**src/rtl/z80_mem_arbiter_pkg.sv**
```systemverilog
// Shared types for the Z80 / video block-RAM arbiter: FSM encoding and
// data-bus direction levels for the SB_IO output enable.
package z80_mem_arbiter_pkg;

   typedef enum logic [2:0] {
      ST_IDLE    = 3'd0,
      ST_VID_RD  = 3'd1,
      ST_Z_RD    = 3'd2,
      ST_Z_DRIVE = 3'd3,
      ST_Z_WR    = 3'd4,
      ST_Z_END   = 3'd5
   } arb_state_t;

   localparam logic DIR_IN  = 1'b0;
   localparam logic DIR_OUT = 1'b1;

endpackage

```
**src/rtl/z80_mem_arbiter_bus_sync.sv**
```systemverilog
// Two-flop synchroniser for the asynchronous Z80 strobes. Flops reset to 1
// so every active-low strobe reads as inactive out of reset.
module z80_mem_arbiter_bus_sync #(
   parameter int W = 5
) (
   input  logic         CLK,
   input  logic         RST,
   input  logic [W-1:0] async_in,
   output logic [W-1:0] sync_out
);

   logic [W-1:0] meta;

   always_ff @(posedge CLK or negedge RST) begin
      if (!RST) begin
         meta     <= '1;
         sync_out <= '1;
      end else begin
         meta     <= async_in;
         sync_out <= meta;
      end
   end

endmodule

```
**src/rtl/z80_mem_arbiter.sv**
```systemverilog
// Shares one single-port block RAM between the Z80 memory window and a video
// fetch port. The Z80 always has priority; video is served only from IDLE.
module z80_mem_arbiter
   import z80_mem_arbiter_pkg::*;
#(
   parameter logic [15:0] BASE_ADDR = 16'h8000,
   parameter int          AW        = 13,
   parameter int          ACT_LEN   = 24
) (
   input  logic          CLK,
   input  logic          RST,
   input  logic [15:0]   A,
   input  logic          MRQ,
   input  logic          IORQ,
   input  logic          RD,
   input  logic          WR,
   input  logic          M1,
   input  logic [7:0]    d_in,
   output logic [7:0]    d_out,
   output logic          DATA_DIR,
   output logic [AW-1:0] ram_addr,
   output logic [7:0]    ram_wdata,
   output logic          ram_we,
   input  logic [7:0]    ram_rdata,
   input  logic          vid_req,
   input  logic [AW-1:0] vid_addr,
   output logic          vid_ack,
   output logic [7:0]    vid_data,
   output logic          LED1
);

   logic mrq_s, iorq_s, rd_s, wr_s, m1_s;

   z80_mem_arbiter_bus_sync #(.W(5)) u_sync (
      .CLK      (CLK),
      .RST      (RST),
      .async_in ({MRQ, IORQ, RD, WR, M1}),
      .sync_out ({mrq_s, iorq_s, rd_s, wr_s, m1_s})
   );

   // 17-bit offset: a borrow in bit 16 means A is below the window, so the
   // range test cannot wrap past FFFF.
   logic [16:0] off;
   logic        int_ack;
   logic        hit;

   assign off     = {1'b0, A} - {1'b0, BASE_ADDR};
   assign int_ack = !m1_s && !iorq_s;
   assign hit     = !mrq_s && iorq_s && !int_ack && (off[16:AW] == '0);

   arb_state_t         state, state_nxt;
   logic               run_q;
   logic               go_rd, go_wr, go_vid;
   logic [AW-1:0]      addr_q;
   logic               we_q;
   logic [7:0]         wdata_q;
   logic [7:0]         dout_q;
   logic               dir_q;
   logic               ack_q;
   logic [7:0]         vdata_q;
   logic [ACT_LEN-1:0] act_q;

   // The grant address goes to the RAM in the IDLE cycle itself so a
   // synchronous RAM has the byte ready by the end of Z_RD / VID_RD.
   always_comb begin
      state_nxt = state;
      go_rd     = 1'b0;
      go_wr     = 1'b0;
      go_vid    = 1'b0;
      case (state)
         ST_IDLE: begin
            if (hit && !rd_s) begin
               go_rd     = 1'b1;
               state_nxt = ST_Z_RD;
            end else if (hit && !wr_s) begin
               go_wr     = 1'b1;
               state_nxt = ST_Z_WR;
            end else if (run_q && vid_req && !ack_q) begin
               go_vid    = 1'b1;
               state_nxt = ST_VID_RD;
            end
         end
         ST_VID_RD:  state_nxt = ST_IDLE;
         ST_Z_RD:    state_nxt = ST_Z_DRIVE;
         ST_Z_DRIVE: if (rd_s || mrq_s) state_nxt = ST_Z_END;
         ST_Z_WR:    state_nxt = ST_Z_END;
         ST_Z_END:   if (mrq_s) state_nxt = ST_IDLE;
         default:    state_nxt = ST_IDLE;
      endcase

      ram_addr = addr_q;
      if (go_rd || go_wr)
         ram_addr = off[AW-1:0];
      else if (go_vid)
         ram_addr = vid_addr;
   end

   always_ff @(posedge CLK or negedge RST) begin
      if (!RST) begin
         state   <= ST_IDLE;
         run_q   <= 1'b0;
         addr_q  <= '0;
         we_q    <= 1'b0;
         wdata_q <= '0;
         dout_q  <= '0;
         dir_q   <= DIR_IN;
         ack_q   <= 1'b0;
         vdata_q <= '0;
         act_q   <= '0;
      end else begin
         state  <= state_nxt;
         run_q  <= 1'b1;
         addr_q <= ram_addr;
         we_q   <= go_wr;
         if (go_wr)
            wdata_q <= d_in;

         // A request withdrawn during VID_RD gets no ack.
         ack_q <= (state == ST_VID_RD) && vid_req;
         if (state == ST_VID_RD && vid_req)
            vdata_q <= ram_rdata;

         if (state == ST_Z_RD) begin
            dout_q <= ram_rdata;
            dir_q  <= DIR_OUT;
         end else if (state == ST_Z_DRIVE && (rd_s || mrq_s)) begin
            dir_q  <= DIR_IN;
         end

         if (go_rd || go_wr)
            act_q <= '1;
         else if (act_q != '0)
            act_q <= act_q - ACT_LEN'(1);
      end
   end

   assign d_out     = dout_q;
   assign DATA_DIR  = dir_q;
   assign ram_we    = we_q;
   assign ram_wdata = wdata_q;
   assign vid_ack   = ack_q;
   assign vid_data  = vdata_q;
   assign LED1      = (act_q != '0);

endmodule

```
**config.mk**
```make
export PLATFORM = asap7
export DESIGN_NAME = z80_mem_arbiter
export DESIGN_NICKNAME = d
export VERILOG_FILES = /design/src/rtl/z80_mem_arbiter_pkg.sv /design/src/rtl/z80_mem_arbiter_bus_sync.sv /design/src/rtl/z80_mem_arbiter.sv
export SDC_FILE = /design/constraint.sdc
export NUM_CORES = 1
export LEC_CHECK = 0
export BUFFER_PORTS_ARGS = -buffer_cell BUFx2_ASAP7_75t_R
export CAP_MARGIN = 20
export CORE_ASPECT_RATIO = 0.9
export CORE_UTILIZATION = 55
export CORNER = BC
export DETAILED_ROUTE_END_ITERATION = 7
export HOLD_SLACK_MARGIN = 6.0
export MAX_ROUTING_LAYER = M5
export PLACE_DENSITY = 0.81
export SLEW_MARGIN = 30
export SYNTH_ARGS = -nofsm -noshare
export SYNTH_HDL_FRONTEND = slang
export SYNTH_SLANG_ARGS = --single-unit
```
**constraint.sdc**
```tcl
# times in ps, capacitances in fF
create_clock -name CLK -period 245 [get_ports CLK]
set_input_delay 49 -clock CLK [delete_from_list [all_inputs] [get_ports CLK]]
set_output_delay 49 -clock CLK [all_outputs]
set_load 10 [all_outputs]
```
==> results of run 1 <==
cells in the mapped netlist:
cell / count / share of area (%)
DFFASRHQNx1: 76 / 52
TIEHIx1: 1 / 0.078
OR5x1: 1 / 0.21
AO21x2: 2 / 0.37
AOI21x1: 3 / 0.63
OAI21x1: 5 / 1.0
OR3x1: 9 / 1.4
NOR3x1: 2 / 0.57
AND3x1: 13 / 2.0
AND5x1: 3 / 0.63
OR4x1: 2 / 0.37
NAND2x1: 33 / 5.2
AND3x4: 1 / 0.37
BUFx3: 4 / 0.63
AO221x1: 2 / 0.52
INVx1: 51 / 4.0
AO22x2: 9 / 2.4
AO22x1: 1 / 0.24
OA21x2: 15 / 2.7
AND4x2: 3 / 0.63
AND2x2: 24 / 3.8
NAND3x1: 2 / 0.57
OR3x2: 1 / 0.18
BUFx6f: 5 / 1.3
OA22x2: 1 / 0.26
BUFx2: 4 / 0.52
OA211x2: 10 / 2.1
XNOR2x2: 4 / 1.1
XOR2x2: 7 / 2.0
NOR2x2: 1 / 0.26
INVx3: 1 / 0.13
AO21x1: 32 / 5.0
AND5x2: 1 / 0.52
XOR2x1: 3 / 0.94
NOR2x1: 11 / 1.7
OR2x2: 3 / 0.47
NAND2x2: 2 / 0.52
AND4x1: 16 / 2.9
what timing repair did:
action / in CTS / in global routing
endpoints found under the hold margin: 4 / 3
setup endpoints to repair: 14 / 14
resized for setup: 52 / 3
gates cloned: 1 / 0
setup buffers: 12 / 6
pin swaps: 24 / 19
hold buffers: 4 / 3
power groups by stage:
stage	sequential, W	clock (W)	combinational (W)
finish	0.000729	0.000264	0.00127
global route	0.000736	0.000280	0.00131
CTS	0.000728	0.000265	0.00124
detailed placement	0.000753	0	0.00110
global placement	0.000751	0	0.00109
floorplan	0.000757	0	0.000848
placed cells by master (no fill, tap or decap), types with 11 or more instances in the layout:
cell type    netlist  layout
BUFx2              4      94
TIEHIx1            1      77
DFFASRHQNx1       76      76
BUFx3              4      51
INVx1             51      48
NAND2x1           33      33
AO21x1            32      32
AND2x2            24      24
BUFx6f             5      19
OA21x2            15      15
AND4x1            16      14
AND3x1            13      12
NOR2x1            11      11
through the flow:
stage | worst slack (ps) | hold WS [ps] | util [%] | area (um^2) | std cells
global route | -56.31 | 6.788 | 74.66 | 74.68 | 667
CTS | -48.67 | 8.251 | 73.88 | 73.89 | 658
global placement | -28.27 | 30.94 | 69.91 | 69.93 | 626
detailed placement | -29.79 | 31.58 | 69.91 | 69.93 | 626
floorplan | -1.524 | 23.21 | - | 59.14 | 440
finish | -49.18 | 9.949 | 74.66 | 74.68 | 667
flip-flops by register name (all words and copies together) (netlist names):
register         flops
ram_wdata            8
state                3
ram_we               1
run_q                1
d_out                8
u_sync.sync_out      4
act_q               24
vid_ack              1
u_sync.meta          4
DATA_DIR             1
vid_data             8
addr_q              13
cell families (layout without fill, tap and decap cells):
logic type	Yosys count	count (layout)	share of synthesized area, %
buffers and inverters	65	222	6.585
xor gates and xnor gates	14	14	4.102
other	1	77	0.07839
AOI/OAI and AO/OA	80	80	15.26
DFF	76	76	51.63
and+or+nand+nor	128	128	22.34
final timing paths:
| check | end | slack (ps) | cells after the start |
|---|---|---|---|
| min | ram_wdata[5] | 10 | 2 |
| max reg2reg | act_q[7] | 18 | 7 |
| min reg2reg | u_sync.sync_out[3] | 31 | 1 |
| max in group asynchronous | d_out[4] | 163 | 2 |
| max | ram_addr[12] | -49 | 7 |
| min in group asynchronous | d_out[2] | 17 | 1 |
layer usage:
metal,GRT usage (%),vias to the layer above,routed length [um]
M2,20.37,2172,387
M7,-,-,0
M6,-,0,0
M3,19.57,254,555
M4,2.578,67,99
M1,-,1594,-
M5,3.941,0,58
area by class of cell:
type	instances	area, um^2
well taps	70	2.041
flip-flops and latches	76	28.81
repair buffers	155	13.43
clock buffers	10	0.8894
inverters	52	2.347
tie cells	77	3.368
multi-input cells	222	23.36
fillers	508	25.34
clock inverters	5	0.4374
==> results.py, run 1 <==
metrics = {
    "run_status": {
        "status": "finished with violations",
        "violations": "negative setup slack",
    },
    "layout": {
        "diodes": 0,
        "drive_above_1_share_pct": 44.22,
        "area_growth_pct": 33.84,
        "nNetsFinal": 646,
    },
    "power_and_ir_drop": {
        "p_sw_w": 0.0009806,
        "power_frac_seq_pct": 32.2,
        "p_clk_share_pct": 11.7,
        "switching_share_pct": 43.37,
        "finalPower_w": 0.002261,
        "power.density_nw_per_um2": 30280,
        "ir_worst_vdd_v": 0.01176,
        "leakage_nw": 40.81,
        "p_int_w": 0.001280,
        "comb_power_share_pct": 56.1,
    },
    "sta": {
        "hold_viol": 0,
        "fin_skew_ps": 4.810,
        "fin_crit_ps": 294.2,
        "fin_crit_sh_pct": 120.1,
        "slew_violations": 0,
        "rsz0062_at_grt": "true",
        "relSlewSlack_pct": 62.97,
        "fin_ws_ps": -49.18,
        "worst_slew_pin_slew_ps": 118.5,
        "setup_tns_ps": -612.4,
        "setup_viol_count_final": 14,
        "max_freq_mhz": 3399,
    },
    "yosys": {
        "syn_area_per_cell_um2": 0.1533,
        "netlist_instances": 364,
        "yosysUniqueCellTypes": 38,
        "syn-cell-area_um2": 55.80,
        "seq_area_frac_synth_pct": 51.63,
        "synth_warnings": 1,
        "synth_seq_cells": 76,
    },
    "detailed_routing": {
        "drt_first_iter_violations": 56,
        "first_pass_iters": 3,
        "vias": 4087,
        "ant_nets": 0,
        "routed_wl_um": 1099,
        "drc": 0,
        "wl_per_cell_um": 1.648,
        "via_per_inst": 6.127,
    },
    "placement": {
        "gp_congestion": 0.5795,
        "io_buffer_count": 92,
        "place_hpwl_um": 809.5,
    },
    "setup_path": {
        "crit_chain": "NOR2x2 -> OR5x2 -> NAND2x2 -> BUFx6f -> OA21x2 -> AO22x2 -> BUFx6f",
        "end_kind": "output pin",
        "required_ps": 196,
        "startpoint": "u_sync.sync_out[1]",
        "cp_top_family": "simple AND/OR/NAND/NOR gates",
        "r2r_start": "act_q[2]",
        "worstSetupPathType": "register to output pin",
        "crit_path_max_fanout": 8,
        "cp.arrival_ps": 245,
        "crit_slowest_cell": "DFFASRHQNx1",
        "crit_top_cell": "BUFx6f",
        "critical_path_buf_inv_count": 2,
        "critPathMaxStageDelay_ps": 53,
        "critPathLaunchType": "register",
    },
    "global_route": {
        "grt_pass1_vias": 4153,
        "gr-total-overflow": 0,
        "grt_max_degree": 30,
        "grt_pass1_wl_um": 1844,
        "grt.total_usage_pct": 12.34,
    },
    "floorplan": {
        "dieArea_um2": 145.8,
        "die_w_um": 12.62,
        "coreArea_um2": 100.0,
        "rows": 35,
        "ios": 94,
        "die_y_um": 11.56,
        "initial_core_util_pct": 55.79,
    },
    "cts": {
        "cts_root_buf": "BUFx2",
        "htreeDepth": 3,
        "clockBufferDepth": 2,
        "cts_tree": "built",
        "cts_inserted_buffers": 9,
        "insertion_delay_ps": 48,
        "path_clk_slew_ps": 30,
        "clock_sinks": 76,
    },
    "worst_hold_path": {
        "hold_path_class": "input pin to register",
        "hp-start": "d_in[5]",
    },
    "flow_run": {
        "drv_cap": 0,
    },
}
No activity file was read; power rests on OpenSTA's default activity.
==> run 2, diff against run 1 <==
Settings changed: PLACE_DENSITY 0.81 to 0.8.
==> results.py, run 2 (synthesis results as in run 1) <==
metrics = {
    "run_status": {
        "violations": "negative setup slack",
        "status": "finished with violations",
    },
    "placement": {
        "place_hpwl_um": 828.5,
        "pre_cts_ws_ps": -32.51,
        "io_buffer_count": 92,
        "gp_congestion": 0.5862,
        "placed_area_um2": 69.75,
    },
    "layout": {
        "post-route-cell-area_um2": 73.61,
        "layout_commonest_cell": "BUFx2",
        "largest_register": "act_q",
        "area_growth_pct": 31.93,
        "largest_reg_flops": 24,
        "fin_util_pct": 73.60,
        "reg.largest.list": "act_q (24), addr_q (13)",
        "seqCellArea_um2": 28.81,
        "diodes": 0,
        "multi_input_area_um2": 23.30,
        "layout_common_cells": "BUFx2, TIEHIx1, DFFASRHQNx1, INVx1, BUFx3",
        "nFillCells": 470,
        "drive_above_1_share_pct": 41.85,
        "nNetsFinal": 632,
    },
    "setup_path": {
        "required_ps": 196,
        "cp.arrival_ps": 247,
        "crit_path_max_fanout": 4,
        "critPathLaunchType": "register",
        "end_kind": "output pin",
        "r2r_start": "act_q[0]",
        "worstSetupPathType": "register to output pin",
        "startpoint": "state[1]",
    },
    "detailed_routing": {
        "vias": 4161,
        "via_per_inst": 6.372,
        "wl_per_cell_um": 1.685,
        "ant_nets": 0,
        "first_pass_iters": 3,
        "drc": 0,
        "drt_first_iter_violations": 106,
        "routed_wl_um": 1100,
    },
    "floorplan": {
        "ios": 94,
        "die_y_um": 11.56,
        "dieArea_um2": 145.8,
        "coreArea_um2": 100.0,
        "initial_core_util_pct": 55.79,
        "die_w_um": 12.62,
        "rows": 35,
    },
    "sta": {
        "relSlewSlack_pct": 65.43,
        "fin_crit_sh_pct": 121.0,
        "max_freq_mhz": 3373,
        "slew_violations": 0,
        "worst_slew_pin_slew_ps": 110.6,
        "fin_crit_ps": 296.4,
        "fin_skew_ps": 4.458,
        "fin_ws_ps": -51.44,
        "rsz0062_at_grt": "true",
        "hold_viol": 0,
        "hold_slack_ps": 9.543,
        "setup_viol_count_final": 14,
    },
    "worst_hold_path": {
        "hold_path_class": "input pin to register",
        "hp-start": "RD",
    },
    "global_route": {
        "grt.total_usage_pct": 12.22,
        "grt_pass1_vias": 4035,
        "grt_pass1_wl_um": 1816,
        "gr-total-overflow": 0,
        "grt_max_degree": 29,
    },
    "cts": {
        "htreeDepth": 3,
        "cts_inserted_buffers": 9,
        "cts_root_buf": "BUFx2",
        "clock_sinks": 76,
        "cts_tree": "built",
        "path_clk_slew_ps": 28,
        "insertion_delay_ps": 47,
        "clockBufferDepth": 2,
    },
    "power_and_ir_drop": {
        "p_clk_share_pct": 12.5,
        "comb_power_share_pct": 54.7,
        "power_frac_seq_pct": 32.8,
        "finalPower_w": 0.002246,
        "ir_worst_vdd_v": 0.01381,
        "power.density_nw_per_um2": 30520,
        "p_sw_w": 0.0009626,
        "switching_share_pct": 42.85,
        "p_int_w": 0.001284,
        "leakage_nw": 39.79,
    },
    "flow_run": {
        "drv_cap": 0,
    },
}
## run 2: cell count changes in the layout (fill, tap and decap cells not counted), moves of 2 or more
cell	delta
BUFx8	+2
INVx2	-2
BUFx2	-3
INVx1	+2
INVx5	-2
BUFx3	-12
## run 2: what timing repair did
| item | CTS | global route |
|---|---|---|
| hold endpoints to repair | 4 | 0 |
| cloned | 1 | 1 |
| setup buffers | 3 | 6 |
| pin swaps | 13 | 5 |
| hold buffers | 4 | 0 |
| resized for setup | 47 | 4 |
| endpoints found under the setup margin | 14 | 14 |
## run 2: routing by layer
metal	share of wire, %	global-route usage [%]	wire, um
M4	9.8	2.658	108
M6	0	-	0
M5	5.2	3.857	57
M7	0	-	0
M3	50	19.43	549
M2	35	20.05	384
## run 2: stage by stage
step / TNS [ps] / instances
6_report: -605.0 / 653
5_1_grt: -705.5 / 653
4_1_cts: -598.9 / 647
3_5_place_dp: -338.6 / 624
3_3_place_gp: -330.1 / 624
2_1_floorplan: -13.06 / 440
## run 2: area by class of cell
class	instances	share of cell area [%]
well taps	70	2.773
multi-input cells	222	31.65
tie cells	77	4.575
flip-flops and latches	76	39.14
clock inverters	3	0.3169
inverters	52	3.149
repair buffers	141	16.72
clock buffers	12	1.684
## run 2: path summary, 6_finish.rpt
path | endpoint | slack, ps | depth (start not counted)
worst max register to register | act_q[7] | 24 | 5
worst min-delay path | u_sync.meta[2] | 10 | 2
worst max-delay path | ram_addr[8] | -51 | 7
min in group asynchronous | d_out[6] | 11 | 1
worst min register to register | u_sync.sync_out[1] | 31 | 1
max in group asynchronous | act_q[5] | 166 | 2
## run 2: power by group through the flow
stage | sequential [W] | clock (W) | combinational (W)
4_1_cts | 0.000738 | 0.000283 | 0.00120
5_1_grt | 0.000745 | 0.000295 | 0.00127
2_1_floorplan | 0.000757 | 0 | 0.000848
6_report | 0.000736 | 0.000281 | 0.00123
3_3_place_gp | 0.000747 | 0 | 0.00110
3_5_place_dp | 0.000751 | 0 | 0.00112
## run 2: critical path, cell delays in order, from the launching register on
cell	delay [ps]
DFFASRHQNx1	53
AND3x1	23
AND4x2	31
NAND2x2	13
BUFx6f	18
OA211x2	22
AO21x2	21
BUFx6f	17
==> run 3, diff against run 2 <==
Settings changed: PLACE_DENSITY 0.8 to 0.83.
==> results.py, run 3 (synthesis results as in run 1) <==
metrics = {
    "run_status": {
        "status": "finished with violations",
        "violations": "negative setup slack",
    },
    "layout": {
        "largest_register": "act_q",
        "nFillCells": 491,
        "layout_commonest_cell": "BUFx2",
        "post-route-cell-area_um2": 73.59,
        "nNetsFinal": 635,
        "seqCellArea_um2": 28.81,
        "largest_reg_flops": 24,
        "layout_common_cells": "BUFx2, TIEHIx1, DFFASRHQNx1, INVx1, BUFx3",
        "area_growth_pct": 31.88,
        "drive_above_1_share_pct": 42.32,
        "reg.largest.list": "act_q (24), addr_q (13)",
        "multi_input_area_um2": 23.31,
        "diodes": 0,
        "fin_util_pct": 73.57,
        "final_cell_count_no_fill": 656,
    },
    "sta": {
        "hold_slack_ps": 10.48,
        "worst_slew_pin_slew_ps": 123.1,
        "hold_viol": 0,
        "relSlewSlack_pct": 61.53,
        "setup_viol_count_final": 14,
        "rsz0062_at_grt": "true",
        "setup_tns_ps": -591.2,
        "fin_crit_ps": 294.6,
        "fin_skew_ps": 4.369,
        "fin_ws_ps": -49.64,
        "max_freq_mhz": 3394,
        "slew_violations": 0,
        "fin_crit_sh_pct": 120.3,
    },
    "placement": {
        "gp_congestion": 0.5910,
        "placed_area_um2": 69.90,
        "io_buffer_count": 92,
        "place_hpwl_um": 789.2,
        "dp_cells": 625,
    },
    "setup_path": {
        "end_kind": "output pin",
        "required_ps": 196,
        "worstSetupPathType": "register to output pin",
        "crit_chain": "NOR2x2 -> OR5x1 -> BUFx3 -> AO21x1 -> OA211x2 -> AO21x2 -> BUFx6f",
        "critPathLaunchType": "register",
        "critPathMaxStageDelay_ps": 51,
        "crit_slowest_cell": "DFFASRHQNx1",
        "critical_path_buf_inv_count": 2,
        "cp.arrival_ps": 246,
        "cp_top_family": "compound AO/OA/AOI/OAI gates",
        "crit_path_max_fanout": 3,
    },
    "power_and_ir_drop": {
        "comb_power_share_pct": 55.3,
        "leakage_nw": 39.78,
        "switching_share_pct": 43.41,
        "p_clk_share_pct": 11.8,
        "p_sw_w": 0.0009610,
        "power_frac_seq_pct": 32.9,
        "power.density_nw_per_um2": 30080,
        "ir_worst_vdd_v": 0.01028,
        "p_int_w": 0.001253,
    },
    "cts": {
        "clockBufferDepth": 2,
        "cts_inserted_buffers": 9,
        "path_clk_slew_ps": 26,
        "cts_tree": "built",
        "clock_sinks": 76,
        "htreeDepth": 3,
        "cts_root_buf": "BUFx2",
        "insertion_delay_ps": 47,
    },
    "detailed_routing": {
        "vias": 4108,
        "drc": 0,
        "via_per_inst": 6.262,
        "ant_nets": 0,
        "wl_per_cell_um": 1.630,
        "routed_wl_um": 1069,
        "first_pass_iters": 3,
        "drt_first_iter_violations": 64,
    },
    "global_route": {
        "gr-total-overflow": 0,
        "grt_pass1_wl_um": 1810,
        "grt_pass1_vias": 4079,
        "grt_max_degree": 47,
        "grt.total_usage_pct": 12.06,
    },
    "flow_run": {
        "drv_cap": 0,
    },
    "worst_hold_path": {
        "hold_path_class": "input pin to register",
    },
    "floorplan": {
        "ios": 94,
        "initial_core_util_pct": 55.79,
        "rows": 35,
        "dieArea_um2": 145.8,
        "die_w_um": 12.62,
        "die_y_um": 11.56,
        "coreArea_um2": 100.0,
    },
}
## run 3: final timing paths
path	from	to	slack [ps]	cells after the start
setup / recovery	u_sync.sync_out[2]	ram_addr[5]	-50	7
hold / removal	WR	u_sync.meta[1]	10	2
setup reg to reg	act_q[2]	act_q[7]	17	6
hold reg to reg	u_sync.meta[4]	u_sync.sync_out[4]	32	1
max in group asynchronous	RST	run_q	156	2
min in group asynchronous	RST	addr_q[2]	13	1
## run 3: area by class of cell
class	instances	area share, %
Clock buffer	12	1.466
Inverter	52	3.150
Tie cell	77	4.577
Multi-Input combinational cell	222	31.68
Sequential cell	76	39.15
Tap cell	70	2.774
Clock inverter	3	0.3566
Timing Repair Buffer	144	16.84
## run 3: power by group through the flow
stage / Clock [W] / Sequential, W / Combinational (W)
after CTS: 0.000263 / 0.000726 / 0.00122
after global routing: 0.000277 / 0.000736 / 0.00126
after floorplan: 0 / 0.000757 / 0.000848
after detailed placement: 0 / 0.000749 / 0.00111
after global placement: 0 / 0.000748 / 0.00110
final: 0.000261 / 0.000727 / 0.00122
## run 3: what timing repair did
item | CTS | global route
setup buffers | 8 | 4
endpoints found under the hold margin | 4 | 0
endpoints found under the setup margin | 14 | 14
pin swaps | 10 | 1
hold buffers | 4 | 0
gates resized for setup | 43 | 0
## run 3: through the flow
| step | worst slack, ps | total power [W] |
|---|---|---|
| finish | -49.64 | 0.002214 |
| global route | -57.99 | 0.002275 |
| CTS | -50.55 | 0.002211 |
| detailed placement | -33.69 | 0.001862 |
| global placement | -32.19 | 0.001848 |
| floorplan | -1.524 | 0.001605 |
## run 3: metal layers
| layer | vias up | GRT usage [%] | wire [um] |
|---|---|---|---|
| M1 | 1573 | - | - |
| M2 | 2200 | 19.32 | 369 |
| M3 | 255 | 18.78 | 534 |
| M4 | 80 | 2.685 | 92 |
| M5 | 0 | 4.758 | 72 |
| M6 | 0 | - | 0 |
| M7 | - | - | 0 |
